File: src/rtl/byte_encode_ctrl_pkg.sv
// Shared Kyber package: defaults, FSM state encoding and the bit-insert
// helper used by the byte packer.
package byte_encode_ctrl_pkg;

    localparam int N_COEFF_DEF = 256;
    localparam int MAX_D_DEF   = 12;
    localparam int ACC_W       = 20;

    typedef enum logic [1:0] {
        IDLE = 2'd0,
        RUN  = 2'd1,
        FIN  = 2'd2
    } state_t;

    // Keep the low d bits of data and OR them into acc starting at bit pos.
    function automatic logic [ACC_W-1:0] insert_bits(
        input logic [ACC_W-1:0] acc,
        input logic [ACC_W-1:0] data,
        input logic [3:0]       d,
        input logic [4:0]       pos
    );
        logic [ACC_W-1:0] mask;
        mask = (20'd1 << d) - 20'd1;
        return acc | ((data & mask) << pos);
    endfunction

endpackage

File: src/rtl/byte_encode_ctrl.sv
// Packs N_COEFF coefficients of d bits each (LSB first) into a byte stream.
// Handshake-driven on both sides; illegal d completes immediately with err.
module byte_encode_ctrl
    import byte_encode_ctrl_pkg::*;
#(
    parameter int N_COEFF = N_COEFF_DEF,
    parameter int MAX_D   = MAX_D_DEF
) (
    input  logic             clk,
    input  logic             rst,
    input  logic             start,
    input  logic [3:0]       d,
    output logic             busy,
    output logic             done,
    output logic             err,
    input  logic             coeff_valid,
    output logic             coeff_ready,
    input  logic [MAX_D-1:0] coeff_data,
    output logic             byte_valid,
    input  logic             byte_ready,
    output logic [7:0]       byte_data
);

    localparam int CCNT_W = $clog2(N_COEFF + 1);
    localparam int OCNT_W = $clog2((N_COEFF * MAX_D) / 8 + 1);

    state_t              state_r;
    state_t              state_s;
    logic [3:0]          d_r;
    logic [ACC_W-1:0]    acc_r;
    logic [4:0]          bcnt_r;
    logic [CCNT_W-1:0]   ccnt_r;
    logic [OCNT_W-1:0]   ocnt_r;
    logic                busy_r;
    logic                done_r;
    logic                err_r;

    logic                d_legal_s;
    logic                accept_s;
    logic                coeff_hs_s;
    logic                byte_hs_s;
    logic                last_byte_s;
    logic [OCNT_W-1:0]   total_bytes_s;

    assign d_legal_s     = (d != 4'd0) && (int'(d) <= MAX_D);
    assign accept_s      = (state_r == IDLE) && start;
    assign total_bytes_s = OCNT_W'((N_COEFF * int'(d_r)) / 8);

    // Ready/valid are decoded purely from registered state so they never
    // combinationally depend on the partner's handshake signal.
    assign coeff_ready = (state_r == RUN) && (ccnt_r < CCNT_W'(N_COEFF)) && (bcnt_r < 5'd8);
    assign byte_valid  = (state_r == RUN) && (bcnt_r >= 5'd8);
    assign byte_data   = acc_r[7:0];

    assign coeff_hs_s  = coeff_valid && coeff_ready;
    assign byte_hs_s   = byte_valid && byte_ready;
    assign last_byte_s = byte_hs_s && (ocnt_r == total_bytes_s - OCNT_W'(1));

    assign busy = busy_r;
    assign done = done_r;
    assign err  = err_r;

    // Next-state decode for the operation sequencer.
    always_comb begin
        state_s = state_r;
        case (state_r)
            IDLE: begin
                if (start) begin
                    if (d_legal_s) begin
                        state_s = RUN;
                    end else begin
                        state_s = FIN;
                    end
                end else begin
                    state_s = IDLE;
                end
            end
            RUN: begin
                if (last_byte_s) begin
                    state_s = FIN;
                end else begin
                    state_s = RUN;
                end
            end
            FIN:     state_s = IDLE;
            default: state_s = IDLE;
        endcase
    end

    // State register plus registered status outputs derived from next state.
    always_ff @(posedge clk or posedge rst) begin
        if (rst) begin
            state_r <= IDLE;
            busy_r  <= 1'b0;
            done_r  <= 1'b0;
            err_r   <= 1'b0;
        end else begin
            state_r <= state_s;
            busy_r  <= (state_s != IDLE);
            done_r  <= (state_s == FIN);
            // FIN is only reachable straight from IDLE via an illegal d.
            err_r   <= (state_s == FIN) && (state_r == IDLE);
        end
    end

    // Accumulator, fill count and progress counters.
    always_ff @(posedge clk or posedge rst) begin
        if (rst) begin
            d_r    <= 4'd0;
            acc_r  <= '0;
            bcnt_r <= 5'd0;
            ccnt_r <= '0;
            ocnt_r <= '0;
        end else if (accept_s) begin
            d_r    <= d;
            acc_r  <= '0;
            bcnt_r <= 5'd0;
            ccnt_r <= '0;
            ocnt_r <= '0;
        end else if (coeff_hs_s) begin
            acc_r  <= insert_bits(acc_r, ACC_W'(coeff_data), d_r, bcnt_r);
            bcnt_r <= bcnt_r + {1'b0, d_r};
            ccnt_r <= ccnt_r + CCNT_W'(1);
        end else if (byte_hs_s) begin
            acc_r  <= acc_r >> 8;
            bcnt_r <= bcnt_r - 5'd8;
            ocnt_r <= ocnt_r + OCNT_W'(1);
        end else begin
            acc_r  <= acc_r;
            bcnt_r <= bcnt_r;
        end
    end

endmodule

File: config.mk
export PLATFORM = ihp-sg13g2
export DESIGN_NAME = byte_encode_ctrl
export DESIGN_NICKNAME = d
export VERILOG_FILES = /design/src/rtl/byte_encode_ctrl_pkg.sv /design/src/rtl/byte_encode_ctrl.sv
export SDC_FILE = /design/constraint.sdc
export NUM_CORES = 1
export LEC_CHECK = 0
export ABC_AREA = 1
export BUFFER_PORTS_ARGS = -buffer_cell sg13g2_buf_1
export CORE_MARGIN = 20
export CORE_UTILIZATION = 50
export DETAILED_ROUTE_END_ITERATION = 6
export PLACE_DENSITY_LB_ADDON = 0.25
export SETUP_SLACK_MARGIN = 0.02
export SLEW_MARGIN = 20
export SYNTH_ARGS = -nofsm -noshare
export SYNTH_HDL_FRONTEND = slang
export SYNTH_SLANG_ARGS = --single-unit
File: constraint.sdc
create_clock -name clk -period 2.1 [get_ports clk]
set_clock_uncertainty 0.2 [all_clocks]
set_input_delay 0.105 -clock clk [delete_from_list [all_inputs] [get_ports clk]]
set_output_delay 0.105 -clock clk [all_outputs]
set_load 0.03 [all_outputs]
==> flow_summary.yaml, run 1 <==
logic_synthesis:
  synthFlopType: "dfrbpq_1"
  synth_top_cell_by_area: "dfrbpq_1"
  synth_nets: 479
  yosys.cell_types.count: 26
  synth_cells: 458
  yosysTopAreaCellShare_pct: 42.7
  ys_ff_latch: 51
  synth.area.top_cells: "dfrbpq_1 43%, nand2_1 12%, nor2_1 7.4%, nand3_1 7.0%, o21ai_1 4.5%"
  yosysMostFrequentCell: "nand2_1"
  postSynthAreaPerCell_sq_um: 12.8
  yosys-top-cells-count: "99 x nand2_1, 60 x nor2_1, 51 x dfrbpq_1, 45 x nand3_1, 42 x inv_1"
  yosysWarnings: 1
  ys_seq_area_share_pct: 42.7
  syn-cell-area_sq_um: 5850
worst_setup_path:
  crit_buf_inv: 5
  worst_setup_path_start_kind: "flop"
  rr_startpoint: "bcnt_r[3]$_DFFE_PP0P_"
  rrSetupSlack_ns: 0.33
  cp_slowest_stage_delay_ns: 0.23
  arrival_ns: 1.70
  cp_top_family: "buffers and inverters"
  end_kind: "flop"
  worst_r2r_endpoint: "acc_r[0]$_DFFE_PP0P_"
  cp_slowest_cell: "dfrbpq_1"
  path_cells: "nor2_2, inv_1, nor3_2, nand2_2, inv_2, buf_1, buf_1, buf_1, o21ai_1, a21oi_1, nor2_1"
  reg2regPathDepth: 11
  critical_path_class: "flop to flop"
  cp_max_fo: 8
  required_ns: 2.02
  crit_top_cell: "buf_1"
timing:
  tns_ns: 0
  worst_pin_slew_ns: 0.388
  setup_viol: 0
  relSlewSlack_pct: 84.5
  rsz0062_at_grt: "false"
  drv_fanout: 0
  fmax_mhz: 564
  fin_crit_sh_pct: 84.4
  holdWs_ns: 0.0206
  maxSlewViolCount: 0
  final.min_clock_period_ns: 1.77
  hold_violations: 0
global_route:
  antenna_found_initial: 0
  grt_usage_pct: 7.45
  grt_pass1_wl_um: 18700
  grt_pass1_vias: 3116
  gr-total-overflow: 0
  grt_start_max_net_pins: 9
placement:
  place_area_sq_um: 6110
  numPortBuffers: 33
  detailedPlacementHpwl_um: 9040
  globalplace.congestion: 0.510
clocking:
  cts_tree: "built"
  clock_latency_ns: 0.24
  root_buffer: "buf_4"
  clock_path_buffers: 2
  clk_pin_slew_ns: 0.05
  cts_buffers: 9
  htree_levels: 3
  numClockSinks: 51
  cts_resized: 0
power_and_ir_drop:
  p_leak_nw: 315
  p_per_area_nw_per_um2: 356
  peakVddDrop_mv: 3.48
  p_total_mw: 2.27
drt:
  wl_metal3_um: 4730
  wirelength_um: 11400
  highest_layer: "Metal4"
  wl_metal2_um: 6250
  drc: 0
  post_drt_wl_per_cell_um: 22.0
  ant_nets: 0
  dr.pass1.iters: 4
  first_iter_violations: 184
  via_count: 3056
  metal4WireLength_um: 391
  via_per_inst: 5.90
min_path:
  hold_path.class: "primary input to asynchronous set/reset pin"
flow_run:
  cap_violations: 0
floorplan:
  die-area_sq_um: 22000
  nWellTaps: 0
  die_h_um: 148
  initial_utilization_pct: 53.1
  pin_count: 34
  row_count: 27
  die_x_um: 148
  core_area_sq_um: 11000
final_layout:
  syn_to_final_growth_pct: 9.05
  final_nets: 536
  final_core_util_pct: 57.9
  final_layout_size_suffix_gt1_share_pct: 5.41
  antenna_cells: 0
  design_area_sq_um: 6380
outcome:
  status: "finished, final reports clean"
-- layout make-up --
cell class                      instances  area [sq um]
Sequential cell                        51          2500
Inverter                               45           250
Clock buffer                            9           131
Timing Repair Buffer                   70           572
Fill cell                             627          4640
Multi-Input combinational cell        338          2900
Clock inverter                          5          27.2
-- state kept, by name (all words and copies together) (netlist names) --
name / flops
d_r: 4
busy: 1
acc_r: 20
done: 1
ccnt_r: 9
ocnt_r: 9
state_r: 1
bcnt_r: 5
err: 1
-- cell families after synthesis --
group / after synthesis / share of synthesized area [%]
flip-flops: 51 / 42.7
buffers and inverters: 69 / 7.69
XOR/XNOR: 7 / 1.74
AO/OA/AOI/OAI: 65 / 10.4
AND/OR/NAND/NOR: 266 / 37.4
-- through the flow --
| stage | setup slack, ns | instances |
|---|---|---|
| detailed placement | 0.337 | 497 |
| global placement | 0.467 | 497 |
| CTS | 0.329 | 518 |
| finish | 0.327 | 518 |
| global route | 0.165 | 518 |
| floorplan | 0.479 | 458 |
-- how the worst max path moves through the flow --
| stage | start | endpoint | slack (ns) | depth (start not counted) |
|---|---|---|---|---|
| after global routing | bcnt_r[3]$_DFFE_PP0P_ | acc_r[0]$_DFFE_PP0P_ | 0.17 | 11 |
| after CTS | bcnt_r[3]$_DFFE_PP0P_ | acc_r[0]$_DFFE_PP0P_ | 0.33 | 11 |
| after detailed placement | bcnt_r[3]$_DFFE_PP0P_ | acc_r[0]$_DFFE_PP0P_ | 0.34 | 11 |
| after floorplan | done$_DFF_PP0_ | ccnt_r[6]$_DFFE_PP0P_ | 0.48 | 11 |
| final | bcnt_r[3]$_DFFE_PP0P_ | acc_r[0]$_DFFE_PP0P_ | 0.33 | 11 |
| after global placement | bcnt_r[3]$_DFFE_PP0P_ | acc_r[0]$_DFFE_PP0P_ | 0.47 | 11 |
-- what timing repair did --
| action | CTS | global route |
|---|---|---|
| setup buffers | 0 | 0 |
| hold buffers | 7 | 0 |
| hold endpoints to repair | 9 | 0 |
-- where the power goes --
group | total, mW | internal, mW | switching, mW
clock | 0.378 | 0.165 | 0.213
combinational | 0.401 | 0.133 | 0.267
sequential | 1.49 | 1.44 | 0.0512
total | 2.27 | 1.74 | 0.531
-- layout by cell type (no fill, tap or decap), types with 9 or more instances in the layout --
cell	n
nor3_1	22
buf_1	63
nor2_1	60
o21ai_1	29
a21oi_1	25
buf_4	9
nand3_1	45
a22oi_1	10
nand2_1	99
dfrbpq_1	51
inv_1	47
nand2b_1	11
-- layer usage --
| metal | GRT usage [%] | up-vias |
|---|---|---|
| Metal1 | - | 1638 |
| Metal2 | 19.8 | 1353 |
| Metal3 | 10.9 | 65 |
| Metal4 | 0.149 | 0 |
| Metal5 | 0 | - |
No activity file was read; power rests on OpenSTA's default activity.
==> run 2: changes to the inputs <==
==> constraint.sdc (replaced) <==
create_clock -name clk -period 1.5 [get_ports clk]
set_clock_uncertainty 0.2 [all_clocks]
set_input_delay 0.075 -clock clk [delete_from_list [all_inputs] [get_ports clk]]
set_output_delay 0.075 -clock clk [all_outputs]
set_load 0.03 [all_outputs]
==> run 2 against run 1 <==
  * Die area unchanged
  * Core utilization up 4.4 points
  * Power rose by 45%
  * Via count is 6.3% higher
  * Highest routed layer unchanged
==> flow_summary.yaml, run 2 (same netlist as run 1, synthesis figures left out) <==
outcome:
  status: "finished, final reports clean"
floorplan:
  row_count: 27
  initial_utilization_pct: 53.1
  die_x_um: 148
  pin_count: 34
  nWellTaps: 0
  die-area_sq_um: 22000
  die_h_um: 148
  core_area_sq_um: 11000
clocking:
  htree_levels: 3
  root_buffer: "buf_4"
  cts_buffers: 9
  clock_path_buffers: 2
  numClockSinks: 51
  cts_tree: "built"
  clock_latency_ns: 0.23
  clk_pin_slew_ns: 0.05
final_layout:
  final_layout_size_suffix_gt1_share_pct: 13.6
  final_core_util_pct: 62.3
  fill_cells: 622
  seqCellArea_sq_um: 2510
  antenna_cells: 0
  largest_reg_flops: 20
  layout_common_cells: "92 x nand2_1, 91 x buf_1, 52 x nor2_1"
  final_nets: 576
  final_common_cell: "nand2_1"
  largest_register: "acc_r"
  syn_to_final_growth_pct: 17.3
  multi_input_area_sq_um: 3000
  reg_top3: "acc_r (20), ccnt_r (9), ocnt_r (9)"
timing:
  final.min_clock_period_ns: 1.47
  relSlewSlack_pct: 91.2
  fmax_mhz: 680
  drv_fanout: 0
  fin_crit_sh_pct: 98.0
  maxSlewViolCount: 0
  rsz0062_at_grt: "true"
  hold_violations: 0
  layout_setup_ws_ns: 0.0293
  worst_pin_slew_ns: 0.221
  setup_viol: 0
drt:
  first_iter_violations: 172
  ant_nets: 0
  post_drt_wl_per_cell_um: 21.4
  via_per_inst: 5.80
  wl_metal3_um: 5100
  wl_metal2_um: 6400
  via_count: 3249
  dr.pass1.iters: 5
  drc: 0
  wirelength_um: 12000
  metal4WireLength_um: 478
power_and_ir_drop:
  p_int_mw: 2.52
  combPwrFrac_pct: 20.0
  p_per_area_nw_per_um2: 480
  peakVddDrop_mv: 5.14
  p_total_mw: 3.29
  clockPowerShare_pct: 16.7
  switching_power_mw: 0.775
  seq_power_share_pct: 63.3
  swShare_pct: 23.5
  p_leak_nw: 285
placement:
  globalplace.congestion: 0.501
  detailedPlacementHpwl_um: 9480
  numPortBuffers: 33
  pre_cts_slack_ns: 0.00110
worst_setup_path:
  cp_slowest_stage_delay_ns: 0.20
  required_ns: 1.41
  crit_buf_inv: 3
  reg2regPathDepth: 12
  cp.depth: 12
  cp_slowest_cell: "dfrbpq_2"
  critical_path_class: "flop to flop"
  cp_max_fo: 4
  arrival_ns: 1.38
  cp_top_family: "simple AND/OR/NAND/NOR gates"
  crit_top_cell: "nand2_2"
  worst_setup_path_start_kind: "flop"
  end_kind: "flop"
  path_cells: "inv_4, nand2_2, nor3_2, nand2_2, inv_2, nand3_1, nor2b_2, nand2_2, buf_2, nor2_2, nor2_1, nor3_2"
flow_run:
  cap_violations: 0
global_route:
  antenna_found_initial: 0
  grt_pass1_wl_um: 19200
  gr-total-overflow: 0
  grt_usage_pct: 7.53
  grt_pass1_vias: 3184
  grt_start_max_net_pins: 9
min_path:
  hold_path.class: "primary input to asynchronous set/reset pin"
-- run 2: worst paths after layout --
check                                      from                    end  slack, ns
min in group clk                          start          err$_DFF_PP0_       0.03
hold / removal                              rst  ocnt_r[1]$_DFFE_PP0P_      0.006
hold reg to reg            acc_r[3]$_DFFE_PP0P_   acc_r[3]$_DFFE_PP0P_       0.09
setup reg to reg                 done$_DFF_PP0_  ccnt_r[5]$_DFFE_PP0P_       0.03
max in group asynchronous                   rst  bcnt_r[0]$_DFFE_PP0P_       0.69
setup / recovery                 done$_DFF_PP0_  ccnt_r[5]$_DFFE_PP0P_       0.03
-- run 2: layout make-up --
cell class | count | area share [%]
repair buffers | 110 | 13.4
inverters | 45 | 3.88
flip-flops and latches | 51 | 36.6
multi-input cells | 338 | 43.6
clock buffers | 11 | 2.11
clock inverters | 5 | 0.396
-- run 2: repair_timing --
item                                    CTS  global route
resized for setup                         1            38
pin swaps                                 2            16
hold buffers                              6             0
endpoints found under the setup margin    8            34
setup buffers                             3            20
hold endpoints to repair                 11             0
-- run 2: stage by stage --
stage               std cells  TNS (ns)  hold slack [ns]  cell area, sq um
finish                    560         0          0.00614              6870
global route              560    -0.506          0.00870              6870
CTS                       540         0           0.0119              6590
detailed placement        515         0           0.0700              6270
global placement          515         0           0.0711              6270
floorplan                 458    -0.397          -0.0109              5890
-- run 2: power groups by stage --
stage | clock network, mW | logic (mW) | registers, mW
finish | 0.551 | 0.658 | 2.09
floorplan | 0 | 0.464 | 2.10
global route | 0.618 | 0.719 | 2.09
detailed placement | 0 | 0.593 | 2.11
global placement | 0 | 0.579 | 2.11
CTS | 0.567 | 0.632 | 2.08
-- run 2: layer usage --
layer	global-route usage, %	vias up	part of all wire, %
Metal5	0	-	0
Metal2	19.5	1425	53
Metal1	-	1717	-
Metal4	0	0	4.0
Metal3	11.5	107	43
==> run 3: changes to the inputs <==
--- a/config.mk
+++ b/config.mk
@@ -5,11 +5,12 @@
 export SDC_FILE = /design/constraint.sdc
 export NUM_CORES = 1
 export LEC_CHECK = 0
-export ABC_AREA = 1
 export BUFFER_PORTS_ARGS = -buffer_cell sg13g2_buf_1
 export CORE_MARGIN = 20
 export CORE_UTILIZATION = 50
+export CTS_CLUSTER_DIAMETER = 50
 export DETAILED_ROUTE_END_ITERATION = 6
+export GPL_TIMING_DRIVEN = 0
 export PLACE_DENSITY_LB_ADDON = 0.25
 export SETUP_SLACK_MARGIN = 0.02
 export SLEW_MARGIN = 20
==> run 3 against run 2 <==
  * Setup slack better by 0.034 ns
  * First-iteration DRC count is 98% higher
  * Global-route usage is 1.1 points higher
  * Die area is 0.72% higher
  * Sequential share of layout area is 2.0 points lower
  * Sequential power is 25% higher
  * Non-clock buffer count is 22 higher
  * Critical path depth is 4 lower
  * Area after synthesis is 0.99% higher
  * Count of clock-buffer cells in the layout is 2 lower
  * Highest routed layer unchanged
==> flow_summary.yaml, run 3 <==
timing:
  setup_viol: 0
  fmax_mhz: 696
  hold_violations: 0
  fin_crit_sh_pct: 95.8
  rsz0062_at_grt: "true"
  tns_ns: 0
  final.min_clock_period_ns: 1.44
  worst_pin_slew_ns: 0.351
  drv_fanout: 0
  relSlewSlack_pct: 86.0
  maxSlewViolCount: 0
logic_synthesis:
  syn-cell-area_sq_um: 5910
  synthFlopType: "dfrbpq_1"
  synth_cells: 401
  yosysTopAreaCellShare_pct: 42.3
  postSynthAreaPerCell_sq_um: 14.7
  synth_nets: 422
  yosysWarnings: 1
  yosys-top-cells-count: "57 x nor2_1, 51 x dfrbpq_1, 33 x o21ai_1, 28 x a21oi_1, 26 x nor3_1"
  ys_ff_latch: 51
  ys_seq_area_share_pct: 42.3
  synth.area.top_cells: "dfrbpq_1 42%, nor2_1 7.0%, o21ai_1 5.1%, a21oi_1 4.3%, nor3_1 4.0%"
  yosysMostFrequentCell: "nor2_1"
  synth_top_cell_by_area: "dfrbpq_1"
  yosys.cell_types.count: 34
drt:
  first_iter_violations: 340
  via_per_inst: 6.70
  via_count: 3442
  ant_nets: 0
  drc: 0
  dr.pass1.iters: 4
  wirelength_um: 14200
  post_drt_wl_per_cell_um: 27.6
worst_setup_path:
  cp_slowest_stage_delay_ns: 0.21
  required_ns: 1.40
  cp-endpoint: "acc_r[7]$_DFFE_PP0P_"
  cp_slowest_cell: "dfrbpq_2"
  path_cells: "buf_8, buf_8, and2_2, a21oi_1, a221oi_1, buf_2, a221oi_1, a221oi_1"
  end_kind: "flop"
  reg2regPathDepth: 8
  critical_path_class: "flop to flop"
  cp_max_fo: 8
  worst_r2r_endpoint: "acc_r[7]$_DFFE_PP0P_"
  worst_setup_path_start_kind: "flop"
  rr_startpoint: "d_r[1]$_DFFE_PP0P_"
  rrSetupSlack_ns: 0.06
  cp.depth: 8
  startpoint: "d_r[1]$_DFFE_PP0P_"
  cp_top_family: "compound AO/OA/AOI/OAI gates"
  crit_buf_inv: 3
  arrival_ns: 1.33
  crit_top_cell: "a221oi_1"
placement:
  place_area_sq_um: 6360
  numPortBuffers: 33
  detailedPlacementHpwl_um: 10200
  globalplace.congestion: 0.489
floorplan:
  initial_utilization_pct: 51.5
  die-area_sq_um: 22100
  row_count: 28
  core_area_sq_um: 11500
  die_h_um: 149
  nWellTaps: 0
  pin_count: 34
  die_x_um: 149
global_route:
  grt_start_max_net_pins: 9
  gr-total-overflow: 0
  antenna_found_initial: 0
  grt_usage_pct: 8.63
  grt_pass1_wl_um: 21500
  grt_pass1_vias: 3231
power_and_ir_drop:
  clockPowerShare_pct: 8.8
  p_leak_nw: 310
  peakVddDrop_mv: 16.6
  swShare_pct: 35.0
  switching_power_mw: 2.18
  seq_power_share_pct: 42.0
  p_per_area_nw_per_um2: 857
  p_int_mw: 4.05
  combPwrFrac_pct: 49.1
clocking:
  clock_latency_ns: 0.24
  numClockSinks: 51
  cts_tree: "built"
  htree_levels: 3
  root_buffer: "buf_4"
  clock_path_buffers: 2
  clk_pin_slew_ns: 0.06
  cts_buffers: 9
final_layout:
  layout_common_cells: "80 x buf_1, 52 x nor2_1, 44 x dfrbpq_1"
  fill_cells: 593
  final_nets: 532
  final_common_cell: "buf_1"
  design_area_sq_um: 7270
  largest_reg_flops: 20
  largest_register: "acc_r"
  final_layout_size_suffix_gt1_share_pct: 16.3
  reg_top3: "acc_r (20), ccnt_r (9), ocnt_r (9)"
  seqCellArea_sq_um: 2510
  syn_to_final_growth_pct: 23.0
  antenna_cells: 0
  final_core_util_pct: 63.3
  multi_input_area_sq_um: 3140
min_path:
  hold_path.class: "primary input to flop"
flow_run:
  cap_violations: 0
outcome:
  status: "finished, final reports clean"
## run 3: cell types whose count changed after synthesis, sizes merged, moves of 6 or more
cell | previous run | this run
inv | 45 | 9
a22oi | 10 | 4
nand3 | 45 | 16
nor4 | 0 | 7
a221oi | 0 | 14
buf | 24 | 33
or2 | 0 | 9
nor2 | 63 | 57
nand2 | 106 | 22
xor2 | 2 | 13
and2 | 1 | 14
mux2 | 0 | 10
## run 3: worst min path at each step
| stage | startpoint | to | slack, ns | cells after the start |
|---|---|---|---|---|
| 4_1_cts | coeff_data[3] | acc_r[3]$_DFFE_PP0P_ | 0.001 | 5 |
| 3_3_place_gp | d[3] | d_r[3]$_DFFE_PP0P_ | 0.07 | 3 |
| 6_report | coeff_data[3] | acc_r[3]$_DFFE_PP0P_ | 0.01 | 5 |
| 2_1_floorplan | d[3] | d_r[3]$_DFFE_PP0P_ | -0.03 | 2 |
| 5_1_grt | byte_ready | ocnt_r[1]$_DFFE_PP0P_ | 0.02 | 5 |
| 3_5_place_dp | start | busy$_DFF_PP0_ | 0.07 | 3 |
## run 3: power groups by stage
stage               sequential, mW  clock, mW  combinational (mW)
finish                        2.62      0.549                3.06
global route                  2.64      0.612                3.30
CTS                           2.60      0.559                2.65
detailed placement            2.63          0                2.41
global placement              2.62          0                2.25
floorplan                     2.58          0                1.74
## run 3: layout make-up
cell class / instances / share of cell area [%]
multi-input combinational: 308 / 43.2
sequential: 51 / 34.5
timing repair buffer: 100 / 13.9
buffer: 32 / 5.44
clock buffer: 9 / 1.80
inverter: 9 / 0.724
clock inverter: 5 / 0.374
## run 3: stage by stage
| step | cells | power (mW) | worst slack (ns) | hold slack [ns] |
|---|---|---|---|---|
| floorplan | 401 | 4.32 | 0.125 | -0.0294 |
| global placement | 434 | 4.87 | -0.287 | 0.0678 |
| detailed placement | 463 | 5.03 | -0.326 | 0.0656 |
| CTS | 499 | 5.81 | 0.0268 | 0.000997 |
| global route | 514 | 6.55 | -0.0130 | 0.0162 |
| finish | 514 | 6.23 | 0.0637 | 0.0127 |
## run 3: cell families after synthesis
| kind of cell | Yosys count | synth area share [%] |
|---|---|---|
| AO/OA/AOI/OAI | 82 | 14.2 |
| multiplexers | 10 | 3.07 |
| flip-flops | 51 | 42.3 |
| XOR/XNOR | 20 | 4.91 |
| buffers and inverters | 42 | 5.95 |
| AND/OR/NAND/NOR | 196 | 29.6 |
## run 3: worst reg2reg max path, delay by kind of cell (launching register included)
family                 cells  stage delay, ns
buffers and inverters      3            0.28
and+or+nand+nor            1            0.12
AOI/OAI and AO/OA          4            0.48
DFF                        1            0.21
## run 3: per-layer routing
layer / global-route usage [%] / vias up / wire (um)
Metal4: 0.764 / 0 / 1340
Metal5: 0 / - / 0
Metal3: 13.0 / 179 / 5870
Metal2: 22.0 / 1605 / 6960
Metal1: - / 1658 / -
## run 3: what timing repair did
item | CTS | global route
endpoints found under the hold margin | 9 | 0
setup buffers | 15 | 16
gates cloned | 0 | 0
hold buffers | 7 | 0
endpoints found under the setup margin | 31 | 33
pin swaps | 10 | 22
gates resized for setup | 39 | 43
